Note: the PDK is modified. The flow below ran on IHP SG13G2 with a modified .lib file, in which the cells' delays, pin capacitances and power were randomly rescaled. The results are therefore not those of the original IHP SG13G2. The other PDK files (.lef, .gds, wire RC) are unchanged.

### src/rtl/ternary_triad_assembler.sv
// Groups a serial trit stream into (I, II, III) triads for the sign classifier.
// Tracks discarded partial triads and faulted triads in saturating counters.
module ternary_triad_assembler #(
    parameter int CNT_W = 16
) (
    input  logic             clk,
    input  logic             rst,
    input  logic             in_valid,
    output logic             in_ready,
    input  logic [1:0]       in_trit,
    input  logic             in_sof,
    output logic             out_valid,
    input  logic             out_ready,
    output logic [1:0]       out_trich_i,
    output logic [1:0]       out_trich_ii,
    output logic [1:0]       out_trich_iii,
    output logic             out_fault,
    input  logic             clr_cnt,
    output logic [CNT_W-1:0] drop_count,
    output logic [CNT_W-1:0] fault_count
);

    localparam logic [1:0] P0 = 2'd0;
    localparam logic [1:0] P1 = 2'd1;
    localparam logic [1:0] P2 = 2'd2;

    localparam logic [1:0] TRIT_ZERO  = 2'b01;
    localparam logic [1:0] TRIT_FAULT = 2'b11;

    localparam logic [CNT_W-1:0] CNT_ONE = {{(CNT_W-1){1'b0}}, 1'b1};
    localparam logic [CNT_W-1:0] CNT_MAX = {CNT_W{1'b1}};

    logic [1:0] phase;
    logic [1:0] trit_i;
    logic [1:0] trit_ii;

    logic accept;
    logic pop;
    logic load;
    logic drop;
    logic new_fault;

    // Only a completing trit can be blocked, and only by a held triad.
    assign in_ready  = !(phase == P2 && out_valid && !out_ready);
    assign accept    = in_valid && in_ready;
    assign pop       = out_valid && out_ready;
    assign load      = accept && !in_sof && phase == P2;
    assign drop      = accept && in_sof && phase != P0;
    assign new_fault = (trit_i == TRIT_FAULT) || (trit_ii == TRIT_FAULT)
                     || (in_trit == TRIT_FAULT);

    // Phase tracking and capture of the first two trits of a triad.
    always_ff @(posedge clk or posedge rst) begin
        if (rst) begin
            phase   <= P0;
            trit_i  <= TRIT_ZERO;
            trit_ii <= TRIT_ZERO;
        end else if (accept) begin
            if (in_sof) begin
                trit_i <= in_trit;
                phase  <= P1;
            end else begin
                case (phase)
                    P0: begin
                        trit_i <= in_trit;
                        phase  <= P1;
                    end
                    P1: begin
                        trit_ii <= in_trit;
                        phase   <= P2;
                    end
                    default: phase <= P0;
                endcase
            end
        end
    end

    // Output triad register; a same-cycle load wins over a pop.
    always_ff @(posedge clk or posedge rst) begin
        if (rst) begin
            out_valid     <= 1'b0;
            out_trich_i   <= TRIT_ZERO;
            out_trich_ii  <= TRIT_ZERO;
            out_trich_iii <= TRIT_ZERO;
            out_fault     <= 1'b0;
        end else if (load) begin
            out_valid     <= 1'b1;
            out_trich_i   <= trit_i;
            out_trich_ii  <= trit_ii;
            out_trich_iii <= in_trit;
            out_fault     <= new_fault;
        end else if (pop) begin
            out_valid <= 1'b0;
        end
    end

    // Saturating count of partial triads discarded by a resync.
    always_ff @(posedge clk or posedge rst) begin
        if (rst) begin
            drop_count <= '0;
        end else if (clr_cnt) begin
            drop_count <= '0;
        end else if (drop && drop_count != CNT_MAX) begin
            drop_count <= drop_count + CNT_ONE;
        end
    end

    // Saturating count of triads loaded with a fault trit.
    always_ff @(posedge clk or posedge rst) begin
        if (rst) begin
            fault_count <= '0;
        end else if (clr_cnt) begin
            fault_count <= '0;
        end else if (load && new_fault && fault_count != CNT_MAX) begin
            fault_count <= fault_count + CNT_ONE;
        end
    end

endmodule

### config.mk
export PLATFORM = ihp-sg13g2
export DESIGN_NAME = ternary_triad_assembler
export DESIGN_NICKNAME = d
export VERILOG_FILES = /design/src/rtl/ternary_triad_assembler.sv
export SDC_FILE = /design/constraint.sdc
export NUM_CORES = 1
export LEC_CHECK = 0
export CELL_PAD_IN_SITES_DETAIL_PLACEMENT = 1
export CELL_PAD_IN_SITES_GLOBAL_PLACEMENT = 1
export CORE_UTILIZATION = 49
export CTS_CLUSTER_DIAMETER = 200
export DETAILED_ROUTE_END_ITERATION = 12
export DONT_BUFFER_PORTS = 1
export GPL_ROUTABILITY_DRIVEN = 0
export LIB_FILES = /design/modified/sg13g2_stdcell_typ_1p20V_25C.lib
export PLACE_DENSITY = 0.82
export SYNTH_ARGS = -nofsm -noshare
export SYNTH_HDL_FRONTEND = slang
export SYNTH_SLANG_ARGS = --single-unit
### constraint.sdc
create_clock -name clk -period 1.3 [get_ports clk]
set_input_delay 0.26 -clock clk [delete_from_list [all_inputs] [get_ports clk]]
set_output_delay 0.26 -clock clk [all_outputs]
set_load 0.02 [all_outputs]
### ihp-sg13g2_excerpts/config.mk
# From ihp-sg13g2/config.mk (excerpt)
# A value set with ?= is a default, which the design's own settings replace.
export DONT_USE_CELLS += \
sg13g2_lgcp_1 \
sg13g2_sighold \
sg13g2_slgcp_1 \
sg13g2_dfrbp_2
export IO_PLACER_V ?= Metal2
export IO_PLACER_H ?= Metal3
export MIN_ROUTING_LAYER    ?= Metal2
export MAX_ROUTING_LAYER    ?= Metal5
### ihp-sg13g2_excerpts/tech.lef
# From ihp-sg13g2/lef/sg13g2_tech.lef (excerpt)
LAYER Metal2
  TYPE ROUTING ;
  DIRECTION VERTICAL ;
  PITCH 0.48 ;
  WIDTH 0.20 ;
END Metal2
LAYER Metal3
  TYPE ROUTING ;
  DIRECTION HORIZONTAL ;
  PITCH 0.42 ;
  WIDTH 0.20 ;
END Metal3
LAYER Metal4
  TYPE ROUTING ;
  DIRECTION VERTICAL ;
  PITCH 0.48 ;
  WIDTH 0.20 ;
END Metal4
LAYER Metal5
  TYPE ROUTING ;
  DIRECTION HORIZONTAL ;
  PITCH 0.42 ;
  WIDTH 0.20 ;
END Metal5
# From ihp-sg13g2/lef/sg13g2_stdcell.lef (excerpt)
SITE CoreSite
  CLASS CORE ;
  SIZE 0.48 BY 3.78 ;
END CoreSite
### ihp-sg13g2_excerpts/setRC.tcl
# From ihp-sg13g2/setRC.tcl (excerpt)
# kohm/um and pF/um, for estimates until the routed wires are extracted.
set_layer_rc -layer Metal2 -resistance 2.53519E-03 -capacitance 1.69121E-04
set_layer_rc -layer Metal3 -resistance 1.54329E-03 -capacitance 1.82832E-04
set_layer_rc -layer Metal4 -resistance 6.31424E-04 -capacitance 1.66454E-04
set_layer_rc -layer Metal5 -resistance 6.84051E-04 -capacitance 8.57431E-05
set_wire_rc -signal -resistance 2.07259E-03 -capacitance 1.73072E-04
set_wire_rc -clock -resistance 2.48603E-03 -capacitance 1.44812E-04
### ihp-sg13g2_excerpts/modified/cells.lib
/* Modified .lib (not the original IHP SG13G2 values) */
/* An excerpt, not the whole library; the values are the modified ones that the flow read. Cells:
   for some kinds of gate, the type with the most instances after synthesis of the first run. It
   also covers part of the worst setup path after synthesis of the first run. Some of that path's
   arcs have their delay table, with only the index points near the path's slews and loads. Where
   several tables fit an arc's edges, the slowest sets its delay; tables that set no delay on this
   path are left out. Further tables are examples, with their first few index points only. Other
   cells, attributes and tables are omitted. */
/* /design/modified/sg13g2_stdcell_typ_1p20V_25C.lib (modified) */
library (sg13g2_stdcell_typ_1p20V_25C) {
  delay_model : table_lookup;
  capacitive_load_unit (1,pf);
  leakage_power_unit : "1pW";
  time_unit : "1ns";
  voltage_unit : "1V";
  nom_voltage : 1.2;
  power_lut_template (POWER_7x7ds1) {
    variable_1 : input_transition_time;
    variable_2 : total_output_net_capacitance;
  }
  lu_table_template (TIMING_DELAY_7x7ds1) {
    variable_1 : input_net_transition;
    variable_2 : total_output_net_capacitance;
  }
  power_lut_template (passive_POWER_7x1ds1) {
    variable_1 : input_transition_time;
  }
  cell (sg13g2_a21oi_1) {
    area : 9.072;
    cell_leakage_power : 76.6996;
    pin (Y) {
      direction : "output";
      function : "!((A1*A2)+B1)";
      timing () {
        related_pin : "A1";
        timing_sense : negative_unate;
        timing_type : combinational;
        cell_rise (TIMING_DELAY_7x7ds1) {
          index_1 ("0.0186, 0.0966");
          index_2 ("0.001, 0.0234");
          values ( \
            "0.0328371, 0.125092", \
            "0.0508535, 0.147813" \
          );
        }
      }
      internal_power () {
        related_pin : "B1";
        rise_power (POWER_7x7ds1) {
          index_1 ("0.0186, 0.0966, 0.174");
          index_2 ("0.001, 0.0234, 0.039");
          values ( \
            "0.0020284, 0.00243311, 0.00239577", \
            "0.00197463, 0.00220801, 0.00225145", \
            "0.00211392, 0.00213877, 0.00219259" \
          );
        }
      }
    }
    pin (A1) {
      direction : "input";
      capacitance : 0.00331531;
    }
    pin (A2) {
      direction : "input";
      capacitance : 0.00335444;
    }
    pin (B1) {
      direction : "input";
      capacitance : 0.00316612;
    }
  }
  cell (sg13g2_and2_1) {
    area : 9.072;
    cell_leakage_power : 82.566;
    pin (X) {
      direction : "output";
      function : "(A*B)";
      timing () {
        related_pin : "A";
        timing_sense : positive_unate;
        timing_type : combinational;
        cell_rise (TIMING_DELAY_7x7ds1) {
          index_1 ("0.0186, 0.0966");
          index_2 ("0.001, 0.0234");
          values ( \
            "0.0444193, 0.0905049", \
            "0.0659864, 0.112724" \
          );
        }
      }
    }
    pin (A) {
      direction : "input";
      capacitance : 0.00272054;
    }
    pin (B) {
      direction : "input";
      capacitance : 0.00271365;
    }
  }
  cell (sg13g2_buf_1) {
    area : 7.2576;
    cell_leakage_power : 79.4282;
    pin (X) {
      direction : "output";
      function : "A";
    }
    pin (A) {
      direction : "input";
      capacitance : 0.00233129;
    }
  }
  cell (sg13g2_buf_2) {
    area : 9.072;
    pin (X) {
      direction : "output";
      function : "A";
      timing () {
        related_pin : "A";
        timing_sense : positive_unate;
        timing_type : combinational;
        cell_fall (TIMING_DELAY_7x7ds1) {
          index_1 ("0.0966, 0.174");
          index_2 ("0.001, 0.0468");
          values ( \
            "0.0642369, 0.105698", \
            "0.0799801, 0.122699" \
          );
        }
      }
    }
    pin (A) {
      direction : "input";
      capacitance : 0.00269784;
    }
  }
  cell (sg13g2_dfrbpq_1) {
    area : 48.9888;
    cell_leakage_power : 357.361;
    pin (Q) {
      direction : "output";
      function : "IQ";
      timing () {
        related_pin : "CLK";
        timing_sense : non_unate;
        timing_type : rising_edge;
        cell_rise (TIMING_DELAY_7x7ds1) {
          index_1 ("0.0186, 0.0966, 0.174");
          index_2 ("0.001, 0.0234, 0.039");
          values ( \
            "0.121923, 0.172814, 0.2066", \
            "0.151229, 0.202568, 0.236445", \
            "0.171251, 0.222495, 0.256363" \
          );
        }
      }
    }
    pin (CLK) {
      direction : "input";
      capacitance : 0.00249271;
      internal_power () {
        rise_power (passive_POWER_7x1ds1) {
          index_1 ("0.0186, 0.0966, 0.174");
          values ( \
            "0.00972118, 0.00938124, 0.00940447" \
          );
        }
      }
    }
    pin (D) {
      direction : "input";
      capacitance : 0.00127766;
    }
    pin (RESET_B) {
      direction : "input";
      capacitance : 0.00457799;
    }
    ff (IQ,IQN) {
      clear : "RESET_B'";
      clocked_on : "CLK";
      next_state : "D";
    }
  }
  cell (sg13g2_inv_1) {
    area : 5.4432;
    cell_leakage_power : 36.5419;
    pin (Y) {
      direction : "output";
      function : "!(A)";
      timing () {
        related_pin : "A";
        timing_sense : negative_unate;
        timing_type : combinational;
        cell_rise (TIMING_DELAY_7x7ds1) {
          index_1 ("0.0186, 0.0966");
          index_2 ("0.001, 0.0234, 0.039");
          values ( \
            "0.0131614, 0.054334, 0.0820077", \
            "0.0254934, 0.0815226, 0.110299" \
          );
        }
      }
    }
    pin (A) {
      direction : "input";
      capacitance : 0.0028101;
    }
  }
  cell (sg13g2_mux2_1) {
    area : 18.144;
    cell_leakage_power : 162.584;
    pin (X) {
      direction : "output";
      function : "(!S*A0)+(S*A1)";
      timing () {
        related_pin : "A0";
        timing_sense : positive_unate;
        timing_type : combinational;
        cell_rise (TIMING_DELAY_7x7ds1) {
          index_1 ("0.0186, 0.0966, 0.174");
          index_2 ("0.001, 0.0234, 0.039");
          values ( \
            "0.0427694, 0.0810001, 0.105031", \
            "0.0619949, 0.100406, 0.124489", \
            "0.0750777, 0.113972, 0.138132" \
          );
        }
      }
    }
    pin (A0) {
      direction : "input";
      capacitance : 0.00339227;
    }
    pin (A1) {
      direction : "input";
      capacitance : 0.00351922;
    }
    pin (S) {
      direction : "input";
      capacitance : 0.00616138;
    }
  }
  cell (sg13g2_nand2_1) {
    area : 7.2576;
    cell_leakage_power : 60.1217;
    pin (Y) {
      direction : "output";
      function : "!(A*B)";
    }
    pin (A) {
      direction : "input";
      capacitance : 0.00259734;
    }
    pin (B) {
      direction : "input";
      capacitance : 0.00268031;
    }
  }
  cell (sg13g2_nand4_1) {
    area : 10.8864;
    pin (Y) {
      direction : "output";
      function : "!(A*B*C*D)";
      timing () {
        related_pin : "D";
        timing_sense : negative_unate;
        timing_type : combinational;
        cell_fall (TIMING_DELAY_7x7ds1) {
          index_1 ("0.0186, 0.0966");
          index_2 ("0.001, 0.0234");
          values ( \
            "0.0763198, 0.240019", \
            "0.10009, 0.266786" \
          );
        }
      }
    }
    pin (A) {
      direction : "input";
      capacitance : 0.00258393;
    }
    pin (B) {
      direction : "input";
      capacitance : 0.00270931;
    }
    pin (C) {
      direction : "input";
      capacitance : 0.00272616;
    }
    pin (D) {
      direction : "input";
      capacitance : 0.00269941;
    }
  }
  cell (sg13g2_nor2_1) {
    area : 7.2576;
    cell_leakage_power : 29.8525;
    pin (Y) {
      direction : "output";
      function : "!(A+B)";
      timing () {
        related_pin : "B";
        timing_sense : negative_unate;
        timing_type : combinational;
        cell_fall (TIMING_DELAY_7x7ds1) {
          index_1 ("0.0186, 0.0966, 0.174");
          index_2 ("0.001, 0.0234, 0.039");
          values ( \
            "0.020403, 0.0685788, 0.100636", \
            "0.0401727, 0.111396, 0.146188", \
            "0.0507255, 0.143366, 0.184315" \
          );
        }
      }
    }
    pin (A) {
      direction : "input";
      capacitance : 0.00279743;
    }
    pin (B) {
      direction : "input";
      capacitance : 0.00268554;
    }
  }
  cell (sg13g2_nor2b_1) {
    area : 9.072;
    pin (Y) {
      direction : "output";
      function : "!(A+!B_N)";
      timing () {
        related_pin : "B_N";
        timing_sense : positive_unate;
        timing_type : combinational;
        cell_rise (TIMING_DELAY_7x7ds1) {
          index_1 ("0.0186, 0.0966, 0.174");
          index_2 ("0.001, 0.0234");
          values ( \
            "0.0668583, 0.188975", \
            "0.098049, 0.220396", \
            "0.1181, 0.240615" \
          );
        }
      }
    }
    pin (A) {
      direction : "input";
      capacitance : 0.0026896;
    }
    pin (B_N) {
      direction : "input";
      capacitance : 0.00208466;
    }
  }
  cell (sg13g2_nor4_1) {
    area : 10.8864;
    pin (Y) {
      direction : "output";
      function : "!(A+B+C+D)";
      timing () {
        related_pin : "C";
        timing_sense : negative_unate;
        timing_type : combinational;
        cell_rise (TIMING_DELAY_7x7ds1) {
          index_1 ("0.0186, 0.0966, 0.174");
          index_2 ("0.001, 0.0234");
          values ( \
            "0.0907972, 0.33903", \
            "0.113056, 0.36306", \
            "0.128849, 0.385827" \
          );
        }
      }
    }
    pin (A) {
      direction : "input";
      capacitance : 0.00274781;
    }
    pin (B) {
      direction : "input";
      capacitance : 0.00276276;
    }
    pin (C) {
      direction : "input";
      capacitance : 0.00273454;
    }
    pin (D) {
      direction : "input";
      capacitance : 0.00260598;
    }
  }
  cell (sg13g2_o21ai_1) {
    area : 9.072;
    cell_leakage_power : 59.5208;
    pin (Y) {
      direction : "output";
      function : "!((A1+A2)*B1)";
      timing () {
        related_pin : "A1";
        timing_sense : negative_unate;
        timing_type : combinational;
        cell_rise (TIMING_DELAY_7x7ds1) {
          index_1 ("0.0186, 0.0966, 0.174");
          index_2 ("0.001, 0.0234, 0.039");
          values ( \
            "0.0461206, 0.154303, 0.228379", \
            "0.0657903, 0.176662, 0.250934", \
            "0.07858, 0.195798, 0.270341" \
          );
        }
      }
      internal_power () {
        related_pin : "B1";
        rise_power (POWER_7x7ds1) {
          index_1 ("0.0186, 0.0966");
          index_2 ("0.001, 0.0234, 0.039");
          values ( \
            "0.00212315, 0.002767, 0.00275744", \
            "0.00193088, 0.00247109, 0.00251995" \
          );
        }
      }
    }
    pin (A1) {
      direction : "input";
      capacitance : 0.00431558;
    }
    pin (A2) {
      direction : "input";
      capacitance : 0.00427597;
    }
    pin (B1) {
      direction : "input";
      capacitance : 0.00410833;
    }
  }
  cell (sg13g2_or4_1) {
    area : 14.5152;
    cell_leakage_power : 44.6792;
    pin (X) {
      direction : "output";
      function : "(A+B+C+D)";
      timing () {
        related_pin : "A";
        timing_sense : positive_unate;
        timing_type : combinational;
        cell_rise (TIMING_DELAY_7x7ds1) {
          index_1 ("0.0186, 0.0966");
          index_2 ("0.001, 0.0234");
          values ( \
            "0.0385035, 0.0781989", \
            "0.0630591, 0.102667" \
          );
        }
      }
    }
    pin (A) {
      direction : "input";
      capacitance : 0.00279488;
    }
    pin (B) {
      direction : "input";
      capacitance : 0.00269692;
    }
    pin (C) {
      direction : "input";
      capacitance : 0.00266154;
    }
    pin (D) {
      direction : "input";
      capacitance : 0.00257287;
    }
  }
  cell (sg13g2_xnor2_1) {
    area : 14.5152;
    cell_leakage_power : 140.232;
    pin (Y) {
      direction : "output";
      function : "!(A^B)";
      timing () {
        related_pin : "B";
        timing_sense : positive_unate;
        timing_type : combinational;
        when : "A";
        cell_rise (TIMING_DELAY_7x7ds1) {
          index_1 ("0.0966, 0.174");
          index_2 ("0.001, 0.0234, 0.039");
          values ( \
            "0.106351, 0.178782, 0.22458", \
            "0.12898, 0.202358, 0.248376" \
          );
        }
      }
    }
    pin (A) {
      direction : "input";
      capacitance : 0.00764563;
    }
    pin (B) {
      direction : "input";
      capacitance : 0.0069201;
    }
  }
}
The following results are with the modified .lib, not the original.
## Word-level counts from Yosys, hierarchy flattened

Cells that the tools add are included.

- Register bits after elaboration: 46
- Input port bits: 8

- Add/sub/neg operators: 2
- Equal/unequal tests: 7
- Mux-type cells: 10
- Bitwise logic cells: 1
- Reductions and logical operators: 24

Operator list:

| kind | count |
|---|---|
| 2-to-1 mux 16 bit | 4 |
| adder 16 x 1 -> 16 bit (second input constant) | 2 |
| inequality test 16 bit (second input constant) | 2 |
| logical AND 1 bit | 11 |
| nonzero test 2 bit | 5 |
| == test 2 bit (second input constant) | 4 |
| 2-to-1 mux 2 bit | 3 |
| one-hot mux 2 bit (2 select lines) | 1 |
| logical NOT 1 bit | 3 |
| AND reduction 3 bit | 1 |
| == test 2 x 1 -> 1 bit (second input constant) | 1 |
| logical NOT 2 bit | 1 |
| logical OR 1 bit | 2 |
| 2-to-1 mux 1 bit | 2 |
| AND reduction 2 bit | 1 |
| inverter 1 bit | 1 |

## Longest topological paths before layout

Gate-level depths: netlist of the first run.

- Depth after elaboration: 11
- Depth in mapped cells: 7
- Depth with buffers taken out: 5

## Worst setup path after synthesis of the first run

Ideal clock, no wire load.

- Path kind: in2reg
- Start point: in in_valid
- End point: reg fault_count[1]
- Setup time: 94 ps
- Arrival: 940 ps
- Required time: 1206 ps
- Slack: 266 ps
- Cell stages on the path: 6
- Cell sequence: nor2b_1 > nand4_1 > buf_2 > nor4_1 > xnor2_1 > nor2_1

- Cells in the longest elaborated chain, start to end: 6

RTL lines:

| element | RTL line | text |
|---|---|---|
| start, declared | 8 | `input logic in_valid,` |
| logical AND 1 bit | 45 | `assign accept = in_valid && in_ready;` |
| logical AND 1 bit (2 in a row) | 47 | `assign load = accept && !in_sof && phase == P2;` |
| logical AND 1 bit (2 in a row) | 114 | `end else if (load && new_fault && fault_count != CNT_MAX) begin` |
| nonzero test 2 bit (no source line) | n/a |  |
| end signal, assigned | 115 | `fault_count <= fault_count + CNT_ONE;` |
| end, declared | 20 | `output logic [CNT_W-1:0] fault_count` |

Every way passes these cells.
A chain may end at the register's enable or synchronous reset.

## Worst setup path after layout of the first run

- Start point: reg fault_count[5]
- End point: reg fault_count[14]

- Cells in the longest elaborated chain, start to end: 3

RTL lines:

| element | RTL line |
|---|---|
| adder 16 x 1 -> 16 bit / inequality test 16 bit (equally long branches) | 115, 114 |
| 2-to-1 mux 16 bit / logical AND 1 bit (equally long branches) | 114 |
| 2-to-1 mux 16 bit / nonzero test 2 bit (equally long branches) | n/a |

Several ways; a longest one is shown, not always the timed one. The select of a mux whose other input is x is not followed.

## Use of the excerpt's cells after synthesis of the first run

Instances and area:

| cell | count | area (um^2) |
|---|---|---|
| dfrbpq_1 | 46 | 2253.5 |
| inv_1 | 22 | 119.8 |
| nand2_1 | 18 | 130.6 |
| o21ai_1 | 17 | 154.2 |
| nor2_1 | 17 | 123.4 |
| nand4_1 | 15 | 163.3 |
| a21oi_1 | 15 | 136.1 |
| and2_1 | 11 | 99.8 |
| mux2_1 | 7 | 127.0 |
| xnor2_1 | 6 | 87.1 |
| nor2b_1 | 6 | 54.4 |
| or4_1 | 4 | 58.1 |
| buf_1 | 4 | 29.0 |
| buf_2 | 3 | 27.2 |
| nor4_1 | 2 | 21.8 |
| other types (15) | 62 | 753.0 |
| total | 255 | 4338.2 |

## Worst setup path after synthesis of the first run, arc by arc

Ideal clock, no wire load.

- Path kind: in2reg
- Input arrival: 0.2600 ns

Arcs:

| cell | pins | edges | input slew (ns) | load capacitance (pF) | arc delay (ns) | output arrival (ns) |
|---|---|---|---|---|---|---|
| nor2b_1 | B_N -> Y | rise -> rise | 0.0000 | 0.0083 | 0.0994 | 0.3594 |
| nand4_1 | D -> Y | rise -> fall | 0.0805 | 0.0078 | 0.1459 | 0.5053 |
| buf_2 | A -> X | fall -> fall | 0.1167 | 0.0362 | 0.1004 | 0.6058 |
| nor4_1 | C -> Y | fall -> rise | 0.0451 | 0.0070 | 0.1644 | 0.7702 |
| xnor2_1 | B -> Y | rise -> rise | 0.1666 | 0.0028 | 0.1326 | 0.9028 |
| nor2_1 | B -> Y | rise -> fall | 0.0828 | 0.0013 | 0.0375 | 0.9403 |

- Arrival: 0.9403 ns
- Required time: 1.2063 ns
- Slack: 0.2660 ns

The following results are with the modified .lib, not the original.
==> results of run 1 <==
-- per-stage QoR --
| step | power [W] | instance area, sq um | util |
|---|---|---|---|
| floorplan | 0.00211 | 4340 | - |
| global route | 0.00283 | 4520 | 0.532 |
| detailed placement | 0.00217 | 4370 | 0.515 |
| finish | 0.00272 | 4520 | 0.532 |
| global placement | 0.00215 | 4370 | 0.515 |
| CTS | 0.00275 | 4520 | 0.532 |
-- sequential cells by signal (all words and copies together), names as in the netlist --
signal,cells
out_trich_ii,2
out_fault,1
trit_ii,2
drop_count,16
trit_i,2
out_trich_iii,2
phase,2
out_trich_i,2
fault_count,16
out_valid,1
-- final cells by class --
| class | count | area, sq um | area share |
|---|---|---|---|
| sequential | 46 | 2250 | 0.498 |
| clock buffer | 11 | 149 | 0.0329 |
| inverter | 22 | 120 | 0.0265 |
| multi-input combinational | 177 | 1870 | 0.413 |
| timing repair buffer | 18 | 134 | 0.0297 |
-- synthesized netlist by cell type --
cell           count
nor2b_1            6
a221oi_1           3
a21oi_1           15
or2_1              2
nand3_1           14
dfrbpq_1          46
or2_2              1
a21o_1             3
and2_1            11
nor2_1            17
nand2b_1           3
and4_1             6
dlygate4sd1_1      1
nand4_1           15
nor3_2             2
or4_1              4
o21ai_1           17
mux2_1             7
nor4_2             4
nor4_1             2
and3_1             4
xnor2_1            6
buf_2              3
buf_4              2
xor2_1             4
buf_1              4
nand2_1           18
or3_1              3
nor3_1            10
inv_1             22
-- cells by family (layout without fill, tap and decap cells) --
logic type	Yosys count	in the layout	share of synthesized area
buffers and inverters	32	51	0.0506
multiplexers	7	7	0.0293
AND/OR/NAND/NOR	122	122	0.281
AO/OA/AOI/OAI	38	38	0.0857
XOR/XNOR	10	10	0.0335
flip-flops	46	46	0.519
-- metal layers --
layer | wire length, um | part of all wire | GRT usage
Metal5 | 0 | 0 | 0
Metal3 | 3400 | 0.42 | 0.103
Metal2 | 4680 | 0.58 | 0.196
Metal4 | 53 | 0.0065 | 0.000287
-- power by group --
| group | switching (W) | internal [W] |
|---|---|---|
| Combinational | 0.000129 | 0.0000715 |
| Sequential | 0.0000920 | 0.00185 |
| Clock | 0.000299 | 0.000282 |
| Total | 0.000520 | 0.00220 |
-- worst max-delay path by stage --
stage	start	to	slack, ns	cells past startpoint
after global routing	fault_count[5]$_DFFE_PP0P_	fault_count[14]$_DFFE_PP0P_	0.05	5
after global placement	in_valid	fault_count[7]$_DFFE_PP0P_	0.22	6
after CTS	fault_count[5]$_DFFE_PP0P_	fault_count[14]$_DFFE_PP0P_	0.15	5
after detailed placement	fault_count[5]$_DFFE_PP0P_	fault_count[14]$_DFFE_PP0P_	0.16	5
final	fault_count[5]$_DFFE_PP0P_	fault_count[14]$_DFFE_PP0P_	0.17	5
after floorplan	in_valid	fault_count[1]$_DFFE_PP0P_	0.27	6
==> qor.yml, run 1 <==
rr_endpoint: "fault_count[14]$_DFFE_PP0P_"
cp_cell_sequence: "nand4_1, nor4_1, nand3_1, nor3_1, nor3_2"
dieArea_sq_mm: 0.0167
place_hpwl_mm: 6.27
maxCapViolations: 0
io_buffers: 0
die_y_um: 129
grt_usage: 0.0722
timing.rr.start: "fault_count[5]$_DFFE_PP0P_"
reg2reg_slack_ns: 0.17
dp.cells: 263
yosys_register_bits: 46
worstHoldStart: "clr_cnt"
crit_path_max_incr_delay_ns: 0.23
fin_crit_ns: 1.13
setup_ws_ns: 0.173
synth.yosys.seq_area_share: 0.519
holdPathStages: 1
avgSynthCellArea_sq_um: 17.0
diodes: 0
start_util: 0.511
layout_commonest_cell: "dfrbpq_1"
status: "complete, no violations"
syn_area_sq_mm: 0.00434
crit_arrival_ns: 1.18
ys_top_cells_by_area: "dfrbpq_1 (52%), nand4_1 (3.8%), o21ai_1 (3.6%), a21oi_1 (3.1%), nand2_1 (3.0%)"
ios: 49
cts_resized: 0
cts_inserted_buffers: 9
p_per_area_mw_per_mm2: 602
clockRootBuffer: "buf_4"
cp_num_buf_inv: 0
worstPathMaxFanout: 6
syn2layout_area_growth_pct: 4.22
yosys.area.top_type: "dfrbpq_1"
clkTransAtPathRegs_ns: 0.03
cts_buffer_depth: 2
yosysTopAreaCellShare: 0.519
wire_per_inst_um: 29.7
antenna_found_initial: 0
setup_viol: 0
drive_gt1_frac: 0.0730
die_width_um: 129
grt_pass1_wl_mm: 13.3
fmax_ghz: 0.888
power_leakage_nw: 151
initialDrtViolationCount: 87
fill_cells: 547
finalMaxSlewViolations: 0
drt_pre_antenna_iters: 4
rsz0062_at_grt: "no"
ys_types: 30
core_area_sq_mm: 0.00849
cts_max_level: 3
fin_crit_sh: 0.867
first_global_vias: 1972
yosysWarningCount: 1
fin_worst_hold_slack_ns: 0.161
ant_nets: 0
end_kind: "register"
worst_r2r_path_depth: 5
grt_start_max_net_pins: 35
crit_type: "register to register"
dp_worst_setup_slack_ns: 0.156
setup_tns_ns: 0
cts_hold_buf: 0
drc: 0
via_per_inst: 6.72
vdd.ir_drop.worst_mv: 3.00
dr_total_vias: 1840
cp.required_ns: 1.35
hold_path_class: "input port to register"
std_cell_rows: 24
cp_slowest_cell: "dfrbpq_1"
routed_wl_mm: 8.14
relSlewSlack: 0.906
syn_nets: 263
nWellTaps: 0
cp_top_family: "simple AND/OR/NAND/NOR gates"
finClkSkew_ns: 0.00294
start_kind: "register"
hold_path_end: "drop_count[1]$_DFFE_PP0P_"
clkSinkCount: 46
max_slew.worst_pin.slew_ns: 0.236
hold_viol: 0
grt.overflow.total: 0
nNetsFinal: 282
drv_fanout: 0
clock_latency_ns: 0.15
instances_no_fill: 274
cts_tree: "done"
netlist_instances: 255
final_cell_mix: "dfrbpq_1 (46), inv_1 (22), nand2_1 (18)"
post_cts.repair.setup_buffers: 0
Note: power is estimated with default switching activity, not from simulation.
==> run 2: changes to the inputs <==
CORE_UTILIZATION = 53   (was 49)
PLACE_DENSITY = 0.88   (was 0.82)
clock period = 1.4 ns   (was 1.3 ns; I/O delays follow)
The following results are with the modified .lib, not the original.
==> qor.yml, run 2 (synthesized netlist as in run 1, its figures left out) <==
cts_resized: 0
finClkSkew_ns: 0.00541
fin_worst_hold_slack_ns: 0.181
rsz0062_at_grt: "no"
fmax_ghz: 0.899
antenna_found_initial: 0
cts_hold_buf: 0
clockRootBuffer: "buf_4"
setup_viol: 0
drc: 0
grt_pass1_wl_mm: 13.3
cts_inserted_buffers: 9
fin_crit_ns: 1.11
crit_arrival_ns: 1.16
layout_commonest_cell: "dfrbpq_1"
cp.required_ns: 1.45
finalMaxSlewViolations: 0
top_regs: "drop_count: 16 flops, fault_count: 16 flops"
via_per_inst: 6.84
worstPathMaxFanout: 6
diodes: 0
p_per_area_mw_per_mm2: 558
cts_buffer_depth: 2
cp_slowest_cell: "dfrbpq_1"
grt.overflow.total: 0
final_core_util: 0.578
initialDrtViolationCount: 108
drv_fanout: 0
routed_wl_mm: 8.12
multi_input_area_sq_mm: 0.00187
relSlewSlack: 0.892
nNetsFinal: 280
end_kind: "register"
drive_gt1_frac: 0.0772
fill_cells: 518
first_global_vias: 1969
ant_nets: 0
clock_latency_ns: 0.14
crit_path_max_incr_delay_ns: 0.24
die_y_um: 125
std_cell_rows: 23
fin_area_sq_mm: 0.00451
start_util: 0.556
ios: 49
grt_usage: 0.0765
cts_max_level: 3
placed_area_sq_mm: 0.00436
regArea_sq_mm: 0.00225
post_cts.repair.setup_buffers: 0
grt_start_max_net_pins: 35
final_cell_mix: "dfrbpq_1 (46), inv_1 (22), nand2_1 (18)"
die_width_um: 125
clkTransAtPathRegs_ns: 0.03
dieArea_sq_mm: 0.0157
syn2layout_area_growth_pct: 3.93
vdd.ir_drop.worst_mv: 4.78
start_kind: "register"
hold_path_class: "input port to register"
cp_cell_sequence: "nand4_1, nor4_1, nand3_1, nor3_1, nor3_2"
dr_total_vias: 1860
nWellTaps: 0
setup_tns_ns: 0
power_leakage_nw: 123
clkSinkCount: 46
core_area_sq_mm: 0.00780
status: "complete, no violations"
cts_tree: "done"
wire_per_inst_um: 29.8
fin_crit_sh: 0.795
dp_worst_setup_slack_ns: 0.266
cp_num_buf_inv: 0
io_buffers: 0
max_slew.worst_pin.slew_ns: 0.270
maxCapViolations: 0
cp_top_family: "simple AND/OR/NAND/NOR gates"
crit_type: "register to register"
setup_ws_ns: 0.287
place_hpwl_mm: 6.39
hold_viol: 0
drt_pre_antenna_iters: 4
==> run 2: cell types whose count changed in the layout (fill, tap and decap cells not counted), sizes merged <==
cell | before | now
buf | 29 | 27
==> run 2: metrics by stage <==
stage                     total power, W  instances
after floorplan                  0.00196        255
after global placement           0.00200        261
after detailed placement         0.00201        261
after CTS                        0.00254        272
after global routing             0.00262        272
final                            0.00252        272
==> run 2: worst paths after layout <==
kind | start | end | slack, ns | cells after the start
worst max-delay path | fault_count[0]$_DFFE_PP0P_ | fault_count[14]$_DFFE_PP0P_ | 0.29 | 5
worst min-delay path | clr_cnt | drop_count[1]$_DFFE_PP0P_ | 0.18 | 1
worst max register to register | fault_count[0]$_DFFE_PP0P_ | fault_count[14]$_DFFE_PP0P_ | 0.29 | 5
worst min register to register | out_trich_iii[0]$_DFFE_PP1P_ | out_trich_iii[0]$_DFFE_PP1P_ | 0.22 | 2
max in group asynchronous | rst | fault_count[7]$_DFFE_PP0P_ | 0.78 | 4
min in group asynchronous | rst | fault_count[2]$_DFFE_PP0P_ | 0.29 | 1
==> run 2: power breakdown <==
part / switching [W] / internal (W)
clock: 0.000264 / 0.000262
combinational: 0.000120 / 0.0000669
sequential: 0.0000852 / 0.00172
==> run 2: per-layer routing <==
metal | vias up | routed length (um) | track usage
Metal5 | - | 28 | 0
Metal4 | 2 | 36 | 0
Metal3 | 15 | 3210 | 0.103
Metal2 | 873 | 4840 | 0.218
Metal1 | 970 | - | -
==> run 2: area by class of cell <==
class | count | share of cell area
clock buffers | 11 | 0.0330
repair buffers | 16 | 0.0270
inverters | 22 | 0.0266
multi-input cells | 177 | 0.414
flip-flops and latches | 46 | 0.500
==> run 2: worst register-to-register path, delay by kind of cell, from the launching register on <==
family	cells	stage delay, ns
AND/OR/NAND/NOR	5	0.79
flip-flops	1	0.24
==> run 3: changes to the inputs <==
CORE_UTILIZATION = 44   (was 53)
PLACE_DENSITY = 0.77   (was 0.88)
clock period = 0.97 ns   (was 1.4 ns; I/O delays follow)
The following results are with the modified .lib, not the original.
==> qor.yml, run 3 (synthesized netlist as in run 1, its figures left out) <==
place_hpwl_mm: 6.97
finalMaxSlewViolations: 0
cts_inserted_buffers: 9
ant_nets: 0
crit_path_max_incr_delay_ns: 0.16
io_buffers: 0
diodes: 0
grt_usage: 0.0731
drive_gt1_frac: 0.110
clkTransAtPathRegs_ns: 0.03
dp.cells: 299
cp.required_ns: 1.02
setup_ws_ns: 0.0462
nNetsFinal: 324
dieArea_sq_mm: 0.0180
worst_r2r_path_depth: 7
cp_top_family: "simple AND/OR/NAND/NOR gates"
p_switching_w: 0.000709
nWellTaps: 0
maxCapViolations: 0
drc: 0
holdPathStages: 1
die_width_um: 134
vdd.ir_drop.worst_mv: 8.01
seq_power_share: 0.703
grt_start_max_net_pins: 35
fin_crit_ns: 0.924
start_util: 0.464
clkSinkCount: 46
cp.depth: 7
via_per_inst: 6.55
wire_per_inst_um: 28.8
cp_num_buf_inv: 2
cp_cell_sequence: "nand4_1, buf_1, nor4_2, buf_2, nor3_2, xnor2_1, nor2_1"
worstPathMaxFanout: 6
instances_no_fill: 318
p_clk_frac: 0.219
initialDrtViolationCount: 129
cts_hold_buf: 0
fin_area_sq_mm: 0.00488
die_y_um: 134
dp_worst_setup_slack_ns: -0.00916
crit_type: "register to register"
drt_pre_antenna_iters: 4
cts_max_level: 3
cts_buffer_depth: 2
crit_arrival_ns: 0.97
p_per_area_mw_per_mm2: 756
ios: 49
max_slew.worst_pin.slew_ns: 0.202
worstHoldStart: "clr_cnt"
crit_path_start: "fault_count[1]$_DFFE_PP0P_"
end_kind: "register"
cts_tree: "done"
first_global_vias: 2146
timing.rr.start: "fault_count[1]$_DFFE_PP0P_"
syn2layout_area_growth_pct: 12.5
cp_slowest_cell: "dfrbpq_2"
top_regs: "drop_count: 16 flops, fault_count: 16 flops"
p_int_w: 0.00298
power_leakage_nw: 166
routed_wl_mm: 9.15
drv_fanout: 0
fill_cells: 644
dr_total_vias: 2083
placed_area_sq_mm: 0.00467
switching_share: 0.192
core_area_sq_mm: 0.00934
std_cell_rows: 25
antenna_found_initial: 0
final_cell_mix: "buf_1 (51), dfrbpq_1 (41), inv_1 (22)"
layout_commonest_cell: "buf_1"
combinationalPowerShare: 0.078
fmax_ghz: 1.08
grt.overflow.total: 0
clock_latency_ns: 0.15
status: "complete, no violations"
start_kind: "register"
setup_viol: 0
hold_path_class: "input port to register"
relSlewSlack: 0.919
clockRootBuffer: "buf_4"
hold_viol: 0
finClkSkew_ns: 0.00420
fin_crit_sh: 0.952
grt_pass1_wl_mm: 14.5
## run 3: changes by cell type in the layout (fill, tap and decap cells not counted)
cell      previous run  this run
buf_4                9        10
dfrbpq_1            46        41
buf_2                5        12
buf_1               13        51
nor4_1               2         1
dfrbpq_2             0         5
nor4_2               4         5
## run 3: metal layers
layer | wire length (um) | up-vias | part of all wire | GRT usage
Metal5 | 0 | - | 0 | 0
Metal4 | 182 | 0 | 0.020 | 0
Metal3 | 3540 | 32 | 0.39 | 0.0990
Metal2 | 5430 | 991 | 0.59 | 0.207
Metal1 | - | 1060 | - | -
## run 3: timing repair
item	CTS	global route
setup buffers	2	4
setup endpoints to repair	1	20
resized for setup	0	2
pin swaps	1	4
## run 3: final cells by class
type	count	area [sq um]	share of cell area
Clock buffer	13	163	0.0334
Inverter	22	120	0.0245
Sequential cell	46	2260	0.463
Timing Repair Buffer	60	461	0.0944
Multi-Input combinational cell	177	1880	0.384
## run 3: path summary, 6_finish.rpt
path                                                endpoint  slack (ns)
worst min-delay path             fault_count[12]$_DFFE_PP0P_        0.09
worst max register to register    fault_count[0]$_DFFE_PP0P_        0.05
worst max-delay path              fault_count[0]$_DFFE_PP0P_        0.05
worst min register to register  out_trich_iii[0]$_DFFE_PP1P_        0.22
max in group asynchronous         drop_count[15]$_DFFE_PP0P_        0.51
min in group asynchronous         out_trich_i[1]$_DFFE_PP0P_        0.24
## run 3: stage by stage
| stage | total power, W | util | hold WS, ns | setup TNS, ns |
|---|---|---|---|---|
| 2_1_floorplan | 0.00282 | - | 0.204 | 0 |
| 5_1_grt | 0.00386 | 0.523 | 0.0911 | -0.0438 |
| 6_report | 0.00369 | 0.523 | 0.0925 | 0 |
| 4_1_cts | 0.00374 | 0.518 | 0.100 | 0 |
| 3_3_place_gp | 0.00289 | 0.499 | 0.217 | 0 |
| 3_5_place_dp | 0.00291 | 0.499 | 0.221 | -0.0104 |
## run 3: power groups by stage
stage | Clock (W) | Sequential (W) | Combinational (W)
after global routing | 0.000924 | 0.00261 | 0.000323
after CTS | 0.000842 | 0.00260 | 0.000294
after global placement | 0 | 0.00261 | 0.000280
after detailed placement | 0 | 0.00262 | 0.000292
after floorplan | 0 | 0.00259 | 0.000231
final | 0.000809 | 0.00260 | 0.000288
